File: config.mk
export PLATFORM = ihp-sg13g2
export DESIGN_NAME = neuron_mac_arb
export DESIGN_NICKNAME = d
export VERILOG_FILES = /design/src/rtl/neuron_mac_arb.sv
export SDC_FILE = /design/constraint.sdc
export NUM_CORES = 1
export LEC_CHECK = 0
export ABC_AREA = 1
export BUFFER_PORTS_ARGS = -buffer_cell sg13g2_buf_1
export CAP_MARGIN = 10
export CORE_AREA = 25 25 287 290
export DETAILED_ROUTE_END_ITERATION = 8
export DIE_AREA = 0 0 312 315
export GPL_TIMING_DRIVEN = 0
export PLACE_DENSITY = 0.84
export SLEW_MARGIN = 20
export SYNTH_ARGS = -nofsm -noshare
export SYNTH_HDL_FRONTEND = slang
export SYNTH_SLANG_ARGS = --single-unit
File: constraint.sdc
create_clock -name clk -period 3.3 [get_ports clk]
set_input_delay 0.99 -clock clk [delete_from_list [all_inputs] [get_ports clk]]
set_output_delay 0.99 -clock clk [all_outputs]
set_load 0.05 [all_outputs]
File: src/rtl/neuron_mac_arb.sv
// neuron_mac_arb: round-robin arbiter sharing one neuron MAC among NUM_REQ requesters, one operation in flight.
module neuron_mac_arb #(
  parameter int NUM_REQ    = 4,
  parameter int NUM_INPUTS = 8,
  parameter int X_W        = 8,
  parameter int W_W        = 8,
  parameter int B_W        = 32,
  parameter int OUT_W      = 16,
  localparam int ID_W      = NUM_REQ > 1 ? $clog2(NUM_REQ) : 1
) (
  input  logic                               clk,
  input  logic                               rst,
  input  logic [NUM_REQ-1:0]                 req_valid,
  output logic [NUM_REQ-1:0]                 req_ready,
  input  logic [NUM_REQ*B_W-1:0]             req_bias,
  input  logic [NUM_REQ*NUM_INPUTS*X_W-1:0]  req_x,
  input  logic [NUM_REQ*NUM_INPUTS*W_W-1:0]  req_w,
  input  logic [NUM_REQ*2-1:0]               req_act,
  input  logic [NUM_REQ*NUM_INPUTS-1:0]      req_mask,
  output logic                               mac_in_valid,
  input  logic                               mac_in_ready,
  output logic [B_W-1:0]                     mac_bias,
  output logic [NUM_INPUTS*X_W-1:0]          mac_x,
  output logic [NUM_INPUTS*W_W-1:0]          mac_w,
  output logic [1:0]                         mac_act,
  output logic [NUM_INPUTS-1:0]              mac_mask,
  input  logic                               mac_out_valid,
  output logic                               mac_out_ready,
  input  logic signed [OUT_W-1:0]            mac_out_data,
  output logic [NUM_REQ-1:0]                 rsp_valid,
  input  logic [NUM_REQ-1:0]                 rsp_ready,
  output logic signed [OUT_W-1:0]            rsp_data,
  output logic [ID_W-1:0]                    grant_id,
  output logic                               busy,
  output logic [15:0]                        op_count
);
  typedef enum logic [1:0] {IDLE, ISSUE, WAIT, RESP} state_t;
  state_t state;
  logic [ID_W-1:0] last_grant, winner;
  logic any;
  // Scan from farthest to nearest so the nearest valid requester after last_grant wins.
  always_comb begin
    winner = last_grant;
    any = 1'b0;
    for (int k = NUM_REQ; k >= 1; k--) begin
      if (req_valid[(int'(last_grant) + k) % NUM_REQ]) begin
        winner = ID_W'((int'(last_grant) + k) % NUM_REQ);
        any = 1'b1;
      end
    end
  end
  assign req_ready     = (state == IDLE && any && !rst) ? NUM_REQ'(1) << winner : '0;
  assign mac_in_valid  = state == ISSUE;
  assign mac_out_ready = state == WAIT;
  assign rsp_valid     = state == RESP ? NUM_REQ'(1) << grant_id : '0;
  assign busy          = state != IDLE;
  always_ff @(posedge clk) begin
    if (rst) begin
      state      <= IDLE;
      last_grant <= ID_W'(NUM_REQ - 1);
      grant_id   <= '0;
      mac_bias   <= '0;
      mac_x      <= '0;
      mac_w      <= '0;
      mac_act    <= '0;
      mac_mask   <= '0;
      rsp_data   <= '0;
      op_count   <= '0;
    end else begin
      case (state)
        IDLE: if (any) begin
          mac_bias   <= req_bias[winner*B_W +: B_W];
          mac_x      <= req_x[winner*NUM_INPUTS*X_W +: NUM_INPUTS*X_W];
          mac_w      <= req_w[winner*NUM_INPUTS*W_W +: NUM_INPUTS*W_W];
          mac_act    <= req_act[winner*2 +: 2];
          mac_mask   <= req_mask[winner*NUM_INPUTS +: NUM_INPUTS];
          grant_id   <= winner;
          last_grant <= winner;
          state      <= ISSUE;
        end
        ISSUE: if (mac_in_ready) state <= WAIT;
        WAIT: if (mac_out_valid) begin
          rsp_data <= mac_out_data;
          state    <= RESP;
        end
        default: if (rsp_ready[grant_id]) begin
          op_count <= op_count + 16'd1;
          state    <= IDLE;
        end
      endcase
    end
  end
endmodule

## Yosys cells after proc, flatten, opt, wreduce, memory -nomap -nowiden

Index checks and enable logic that the tools add are counted.

| cells by class | value |
|---|---|
| eq/ne operators | 6 |
| $mul | 0 |
| reductions and logical operators | 15 |
| bitwise gates (word level) | 5 |
| shift operators | 7 |
| order comparisons | 5 |
| div/mod/pow operators | 0 |
| mux-type cells | 29 |
| add/subtract/negate cells | 5 |

Operators with widths:

| kind | number |
|---|---|
| $shiftx A256 B9 Y64 | 2 |
| $shiftx A128 B8 Y32 | 1 |
| $shiftx A32 B6 Y8 | 1 |
| $add A16 B1 Y16 const B | 1 |
| $lt A3 B4 Y1 const B | 4 |
| $mux W2 | 8 |
| $mux W1 | 13 |
| $bmux W1 S2 | 5 |
| $mux W4 | 2 |
| $reduce_or A2 Y1 | 4 |
| $shiftx A8 B4 Y2 | 1 |
| $shl A1 B2 Y4 const A | 2 |
| $pmux W2 S3 | 1 |
| $reduce_and A2 Y1 | 3 |
| $add A2 B1 Y2 const B | 2 |
| $add A2 B2 Y2 const B | 2 |
| $and A1 B1 Y1 const A | 4 |
| $eq A2 B2 Y1 const B | 2 |
| $ne A2 B2 Y1 const B | 2 |
| $reduce_and A4 Y1 | 1 |
| $reduce_bool A4 Y1 | 1 |
| $lt A2 B3 Y1 const B | 1 |
| $reduce_or A3 Y1 | 1 |
| $eq A2 B1 Y1 const B | 1 |
| 6 further kinds | 7 |

| storage, ports and cells | value |
|---|---|
| input port bits | 708 |
| bits in latches | 0 |
| memory bits (read-only) | 0 |
| memories | 0 |
| bits in writable memories | 0 |
| bits in registers | 208 |
| output and inout port bits | 215 |

## Logic depth before layout (Yosys ltp)

Gate-level depths: netlist of run 1.

| logic depth | value |
|---|---|
| depth in word-level cells | 13 |
| gate-level depth with buffers | 20 |
| gate-level depth less buffers | 14 |

## Worst setup path before layout of run 1

No wires, ideal clock.

| timing | value |
|---|---|
| path type | input port to output port |
| from | input req_valid[2] |
| to | output req_ready[3] |
| required time | 2,310 ps |
| path slack | -139 ps |
| arrival time | 2,449 ps |
| stages on the path | 14 |
| cell sequence | nand2_1 > nand2_2 > nand2_2 > and2_1 > buf_4 > nand3_1 > buf_8 > nand2_2 > buf_8 > nand2_2 > buf_8 > buf_16 > buf_16 > nor3_1 |

| on the way | value |
|---|---|
| longest elaborated chain between the ends | 10 |

Ends and longest elaborated chain:

| what | line | source |
|---|---|---|
| start: declaration | 13 | `input logic [NUM_REQ-1:0] req_valid,` |
| $bmux W1 S2 | 46 | `if (req_valid[(int'(last_grant) + k) % NUM_REQ]) begin` |
| $mux W1 (not written as such) (2 in series) | 46 |  |
| $mux W1 (4 in series) | 46 |  |
| $logic_and A1 B1 Y1 (2 in series) | 52 | `assign req_ready = (state == IDLE && any && !rst) ? NUM_REQ'(1) << winner : '0;` |
| $mux W4 * | 52 |  |
| end: declaration | 14 | `output logic [NUM_REQ-1:0] req_ready,` |

Every way passes the cells marked *; elsewhere a longest branch is shown, timed or not. The select of a mux whose other input is x is not followed.

## Worst setup path after layout of run 1

| timing | value |
|---|---|
| from | input req_valid[2] |
| to | output req_ready[0] |

Same word-level chain as after synthesis.

==> results.sh, run 1 <==
export IMPL_muxShareOfSynthArea_pct=0
export IMPL_num_nets_final=4413
export IMPL_syn_inst=2320
export IMPL_first_global_vias=21100
export IMPL_die_h_um=315
export IMPL_ys_types=30
export IMPL_yosys_warnings=1
export IMPL_crit_fanout=8
export IMPL_drc=0
export IMPL_drive_gt1_share_pct=13.5
export IMPL_cts_hold_fix_buffers=0
export IMPL_post_drt_wl_per_cell_um=37.4
export IMPL_insertion_delay_ps=310
export IMPL_wl_metal4_um=11700
export IMPL_worstSetupStartpoint="req_valid[2]"
export IMPL_slew_violations=0
export IMPL_grt_overflow=0
export IMPL_critPathKind="in -> out"
export IMPL_synth_xor_area_share_pct=0.192
export IMPL_rsz0062_at_grt="yes"
export IMPL_worst_endpoint_arrival_ps=2260
export IMPL_cts_max_path_buffers=3
export IMPL_syn_area_per_cell_sq_um=13.0
export IMPL_fin_util_pct=61.9
export IMPL_grt_pass1_wl_um=186000
export IMPL_place_congestion=0.712
export IMPL_crit_end="req_ready[0]"
export IMPL_fin_skew_ps=5.68
export IMPL_ant_nets=0
export IMPL_syn_cell_area_sq_um=30200
export IMPL_yosysSeqAreaShare_pct=33.7
export IMPL_tightest_slew_ps=579
export IMPL_p_total_mw=23.0
export IMPL_final_period_utilization_pct=98.5
export IMPL_n_tap_cell=0
export IMPL_vias_per_cell=5.95
export IMPL_stdcell_area_sq_um=42100
export IMPL_status="completed"
export IMPL_synth_compound_area_share_pct=6.55
export IMPL_hold_class="reg -> reg"
export IMPL_cellPowerDensity_nw_per_um2=545
export IMPL_cts_tree="done"
export IMPL_antenna_found_initial=0
export IMPL_firstDrtPassIters=5
export IMPL_fmax_mhz=308
export IMPL_core_area_sq_um=68100
export IMPL_dp_hpwl_um=120000
export IMPL_hold_depth=2
export IMPL_synth_commonest_cells="nand3_1 (354), nor2b_1 (307), inv_1 (209)"
export IMPL_metal2Wirelength_um=61800
export IMPL_dieArea_sq_um=98300
export IMPL_cts_htree_levels=2
export IMPL_io_buffer_count=921
export IMPL_dr_first_iter_drc_count=2139
export IMPL_synth_top_area_share_pct=33.7
export IMPL_cp_data_required_time_ps=2310
export IMPL_drv_fanout=0
export IMPL_relSlewSlack_pct=76.9
export IMPL_dpl_worst_slack_ps=-1400
export IMPL_grtUsageTotal_pct=17.6
export IMPL_wl_metal3_um=64400
export IMPL_r2r_end="mac_w[23]$_SDFFE_PP0P_"
export IMPL_yosys_area_top_type="dfrbpq_1"
export IMPL_wl_um=138000
export IMPL_grt_max_degree=9
export IMPL_root_buffer="buf_8"
export IMPL_yosys_area_share_simple_pct=46.5
export IMPL_vdd_ir_drop_max_v=0.0175
export IMPL_p_leak_nw=1880
export IMPL_die_x_um=312
export IMPL_ys_ff_latch=208
export IMPL_synth_comb_area_leader="simple AND/OR/NAND/NOR gates"
export IMPL_cp_end_kind="primary output"
export IMPL_clk_pin_slew_ps=30
export IMPL_start_util_pct=44.4
export IMPL_finalSetupViolations=0
export IMPL_cp_start_kind="input port"
export IMPL_place_area_sq_um=39800
export IMPL_n_antenna_cell=0
export IMPL_cts_buffers_inserted=31
export IMPL_cts_sinks=208
export IMPL_ys_flop_type="dfrbpq_1"
export IMPL_final_hold_viol_count=0
export IMPL_reg2reg_from="last_grant[0]$_SDFFE_PP1P_"
export IMPL_fin_crit_ps=3250
export IMPL_synthToLayoutAreaGrowth_pct=39.5
export IMPL_yosysMostFrequentCell="nand3_1"
export IMPL_vias=22000
export IMPL_maxCapViolCount=0
export IMPL_timing_final_ws_setup_ps=50.7
export IMPL_r2r_slack_ps=400
export IMPL_ff2ff_path_depth=21
export IMPL_fp_row_count=69
export IMPL_io_pins=923
export IMPL_ys_top_cells_by_area="dfrbpq_1 (34%), nand3_1 (11%), nor2b_1 (9.2%)"
==> power by group <==
| group | switching, mW | internal, mW |
|---|---|---|
| logic | 9.74 | 6.27 |
| clock network | 0.766 | 1.34 |
| registers | 0.270 | 4.57 |
==> metrics by stage <==
stage | cells | hold WS, ps | setup TNS, ps
floorplan | 2527 | 321 | -239
global placement | 3448 | 289 | -465
detailed placement | 3644 | 313 | -60230
CTS | 3692 | 323 | -131
global route | 3705 | 334 | -37.3
finish | 3705 | 315 | 0
==> registers in the layout (all words and copies together), names as in the netlist <==
name,count
mac_x,64
last_grant,2
mac_act,2
mac_mask,8
mac_w,64
state,2
op_count,16
rsp_data,16
mac_bias,32
grant_id,2
==> layer usage <==
metal | part of all wire, % | vias to the layer above | global-route usage, %
Metal4 | 8.4 | 73 | 1.88
Metal2 | 45 | 10200 | 40.4
Metal5 | 0.44 | - | 0.0624
Metal1 | - | 10300 | -
Metal3 | 46 | 1392 | 29.6
==> how the worst min path moves through the flow <==
| stage | from | endpoint |
|---|---|---|
| 6_report | op_count[5]$_SDFFE_PP0P_ | op_count[5]$_SDFFE_PP0P_ |
| 5_1_grt | op_count[11]$_SDFFE_PP0P_ | op_count[11]$_SDFFE_PP0P_ |
| 4_1_cts | op_count[5]$_SDFFE_PP0P_ | op_count[5]$_SDFFE_PP0P_ |
| 3_5_place_dp | op_count[15]$_SDFFE_PP0P_ | op_count[15]$_SDFFE_PP0P_ |
| 3_3_place_gp | op_count[15]$_SDFFE_PP0P_ | op_count[15]$_SDFFE_PP0P_ |
| 2_1_floorplan | state[1]$_SDFFE_PP0P_ | state[1]$_SDFFE_PP0P_ |
==> final cells by class <==
cell class,instances,area [sq um]
inverters,211,1160
flip-flops and latches,208,10200
repair buffers,1153,8970
clock buffers,33,1390
multi-input cells,1693,16200
fillers,3734,26000
plain buffers,199,2740
tie cells,208,1510
==> logic make-up (layout without fill, tap and decap cells) <==
kind of cell,Yosys count,in the layout
AO/OA/AOI/OAI,218,218
XOR/XNOR,4,4
buffers and inverters,418,1596
flip-flops,208,208
other,1,208
AND/OR/NAND/NOR,1471,1471
==> critical path, stage by stage <==
cell,delay (ps)
buf_16,60
nand2_2,40
nand2_2,80
nand2_2,50
buf_1,80
buf_1,80
a21oi_2,60
buf_8,90
buf_16,80
buf_16,80
buf_16,80
buf_16,80
buf_16,80
nor4_2,190
buf_8,140
==> cell usage in the layout (no fill, tap or decap), types with 65 or more instances in the layout <==
cell         n
inv_1      209
dfrbpq_1   208
nor2_1     136
nand3_1    354
buf_1     1207
a21oi_1    199
nor2b_1    307
nor2b_2    202
nand2_1    160
tiehi      208
nand4_1    170
nor2_2      65
==> what timing repair did <==
| action | CTS | global route |
|---|---|---|
| setup buffers | 17 | 20 |
| pin swaps | 13 | 13 |
| gates resized for setup | 81 | 24 |
| endpoints found under the setup margin | 99 | 4 |
Note: power is estimated with default switching activity, not from simulation.
==> inputs of run 2 (changes only) <==
CORE_AREA = 20 20 298 301   (was 25 25 287 290)
DIE_AREA = 0 0 318 321   (was 0 0 312 315)
PLACE_DENSITY = 0.76   (was 0.84)
clock period = 4.03 ns   (was 3.3 ns; I/O delays follow)
==> results.sh, run 2 (synthesis gave the netlist of run 1 again) <==
export IMPL_seq_area_sq_um=10200
export IMPL_final_period_utilization_pct=98.6
export IMPL_grt_max_degree=9
export IMPL_firstDrtPassIters=5
export IMPL_worstSetupStartpoint="req_valid[0]"
export IMPL_dp_hpwl_um=123000
export IMPL_clk_pin_slew_ps=30
export IMPL_hold_depth=2
export IMPL_first_global_vias=21100
export IMPL_cp_start_kind="input port"
export IMPL_die_x_um=318
export IMPL_r2r_end="mac_x[13]$_SDFFE_PP0P_"
export IMPL_crit_fanout=8
export IMPL_vdd_ir_drop_max_v=0.0142
export IMPL_cp_end_kind="primary output"
export IMPL_relSlewSlack_pct=70.5
export IMPL_r2r_slack_ps=920
export IMPL_vias=21400
export IMPL_maxCapViolCount=0
export IMPL_drc=0
export IMPL_cp_num_buf_inv=11
export IMPL_critPathKind="in -> out"
export IMPL_worst_endpoint_arrival_ps=2760
export IMPL_die_h_um=321
export IMPL_final_hold_viol_count=0
export IMPL_tightest_slew_ps=740
export IMPL_power_share_clock_pct=10.1
export IMPL_fin_crit_ps=3970
export IMPL_cts_sinks=208
export IMPL_fin_util_pct=54.5
export IMPL_min_from="op_count[15]$_SDFFE_PP0P_"
export IMPL_n_tap_cell=0
export IMPL_cts_buffers_inserted=31
export IMPL_timing_final_ws_setup_ps=57.9
export IMPL_ff2ff_path_depth=23
export IMPL_ant_nets=0
export IMPL_drive_gt1_share_pct=13.3
export IMPL_insertion_delay_ps=270
export IMPL_rsz0062_at_grt="yes"
export IMPL_dr_first_iter_drc_count=1315
export IMPL_grtUsageTotal_pct=17.3
export IMPL_p_int_mw=9.85
export IMPL_dpl_worst_slack_ps=-990
export IMPL_cts_max_path_buffers=3
export IMPL_slew_violations=0
export IMPL_cp_data_required_time_ps=2820
export IMPL_crit_chain="buf_1 -> nand2_2 -> nand2_2 -> nand2_1 -> and2_1 -> buf_4 -> nand3_1 -> buf_8 -> nand2_2 -> buf_8 -> buf_16 -> nand2_2 -> buf_8 -> buf_16 -> buf_16 -> buf_16 -> buf_16 -> nor3_2 -> buf_8"
export IMPL_vias_per_cell=5.80
export IMPL_cts_hold_fix_buffers=0
export IMPL_num_nets_final=4392
export IMPL_post_drt_wl_per_cell_um=38.0
export IMPL_cpPeakStageDelay_ps=120
export IMPL_drv_fanout=0
export IMPL_finalSetupViolations=0
export IMPL_top_regs="mac_w: 64 flops, mac_x: 64 flops, mac_bias: 32 flops"
export IMPL_reg2reg_from="last_grant[0]$_SDFFE_PP1P_"
export IMPL_layout_commonest_cell="buf_1"
export IMPL_antenna_found_initial=1
export IMPL_wl_um=140000
export IMPL_grt_overflow=0
export IMPL_power_frac_comb_pct=68.7
export IMPL_fin_skew_ps=13.0
export IMPL_cpMaxStageDelayCell="buf_8"
export IMPL_p_leak_nw=2390
export IMPL_power_switching_mw=8.82
export IMPL_hold_class="reg -> reg"
export IMPL_switching_share_pct=47.2
export IMPL_cts_htree_levels=2
export IMPL_place_congestion=0.695
export IMPL_layout_common_cells="buf_1 (1185), nand3_1 (354), nor2b_1 (307)"
export IMPL_start_util_pct=39.5
export IMPL_multi_input_area_sq_um=16100
export IMPL_cts_tree="done"
export IMPL_grt_pass1_wl_um=189000
export IMPL_core_area_sq_um=76600
export IMPL_fmax_mhz=252
export IMPL_fp_row_count=73
export IMPL_io_pins=923
export IMPL_status="completed"
export IMPL_dieArea_sq_um=102000
export IMPL_seq_power_share_pct=21.2
export IMPL_crit_top_cell="buf_16"
export IMPL_root_buffer="buf_16"
export IMPL_cp_depth=19
export IMPL_holdPathEnd="op_count[15]$_SDFFE_PP0P_"
export IMPL_synthToLayoutAreaGrowth_pct=38.2
export IMPL_crit_family="buffers and inverters"
export IMPL_cellPowerDensity_nw_per_um2=447
export IMPL_n_fill_cell=4549
export IMPL_io_buffer_count=921
[run 2: cell types whose count changed in the layout (fill, tap and decap cells not counted), moves of 4 or more]
cell / change
buf_4: +13
nor2_2: -4
buf_16: -4
nand2_1: +5
nor2_1: +4
nand2_2: -5
buf_1: -22
buf_8: -9
[run 2: cell type report]
class | count | share of cell area, %
diodes | 1 | 0.0130
clock buffers | 33 | 3.59
multi-input cells | 1693 | 38.7
plain buffers | 207 | 6.74
tie cells | 208 | 3.62
inverters | 211 | 2.79
flip-flops and latches | 208 | 24.4
repair buffers | 1124 | 20.2
[run 2: per-stage QoR]
| step | hold WS, ps | TNS (ps) | power (mW) | cell area (sq um) | cells |
|---|---|---|---|---|---|
| 6_report | 307 | 0 | 18.7 | 41700 | 3685 |
| 5_1_grt | 343 | -63.5 | 19.6 | 41700 | 3685 |
| 4_1_cts | 299 | -3.43 | 18.3 | 41600 | 3679 |
| 3_5_place_dp | 291 | -4180 | 16.3 | 39800 | 3644 |
| 3_3_place_gp | 288 | 0 | 15.2 | 38400 | 3448 |
| 2_1_floorplan | 321 | 0 | 12.0 | 31700 | 2527 |
[run 2: what timing repair did]
| item | CTS | global route |
|---|---|---|
| pin swaps | 4 | 3 |
| endpoints found under the setup margin | 4 | 4 |
| setup buffers | 2 | 5 |
| gates resized for setup | 45 | 12 |
[run 2: layer usage]
metal	GRT usage, %	wire length [um]
Metal2	37.4	60600
Metal3	30.7	68900
Metal4	1.68	9820
Metal5	0.163	832
[run 2: worst min-delay path: cells and delay by family (launching register included)]
kind	cells	cell delay [ps]
flip-flops	1	190
AO/OA/AOI/OAI	1	50
AND/OR/NAND/NOR	1	40
[run 2: worst max path at each step]
stage	end	slack (ps)
global placement	req_ready[3]	50
CTS	req_ready[3]	-3
detailed placement	req_ready[3]	-990
global route	req_ready[3]	-40
finish	req_ready[3]	60
floorplan	req_ready[3]	150
[run 2: power by group through the flow]
| stage | Clock, mW | Combinational [mW] | Sequential [mW] |
|---|---|---|---|
| after floorplan | 0 | 7.05 | 4.92 |
| after global placement | 0 | 11.2 | 3.95 |
| after detailed placement | 0 | 12.3 | 3.98 |
| after CTS | 1.87 | 12.5 | 3.95 |
| after global routing | 1.94 | 13.6 | 4.00 |
| final | 1.88 | 12.8 | 3.96 |
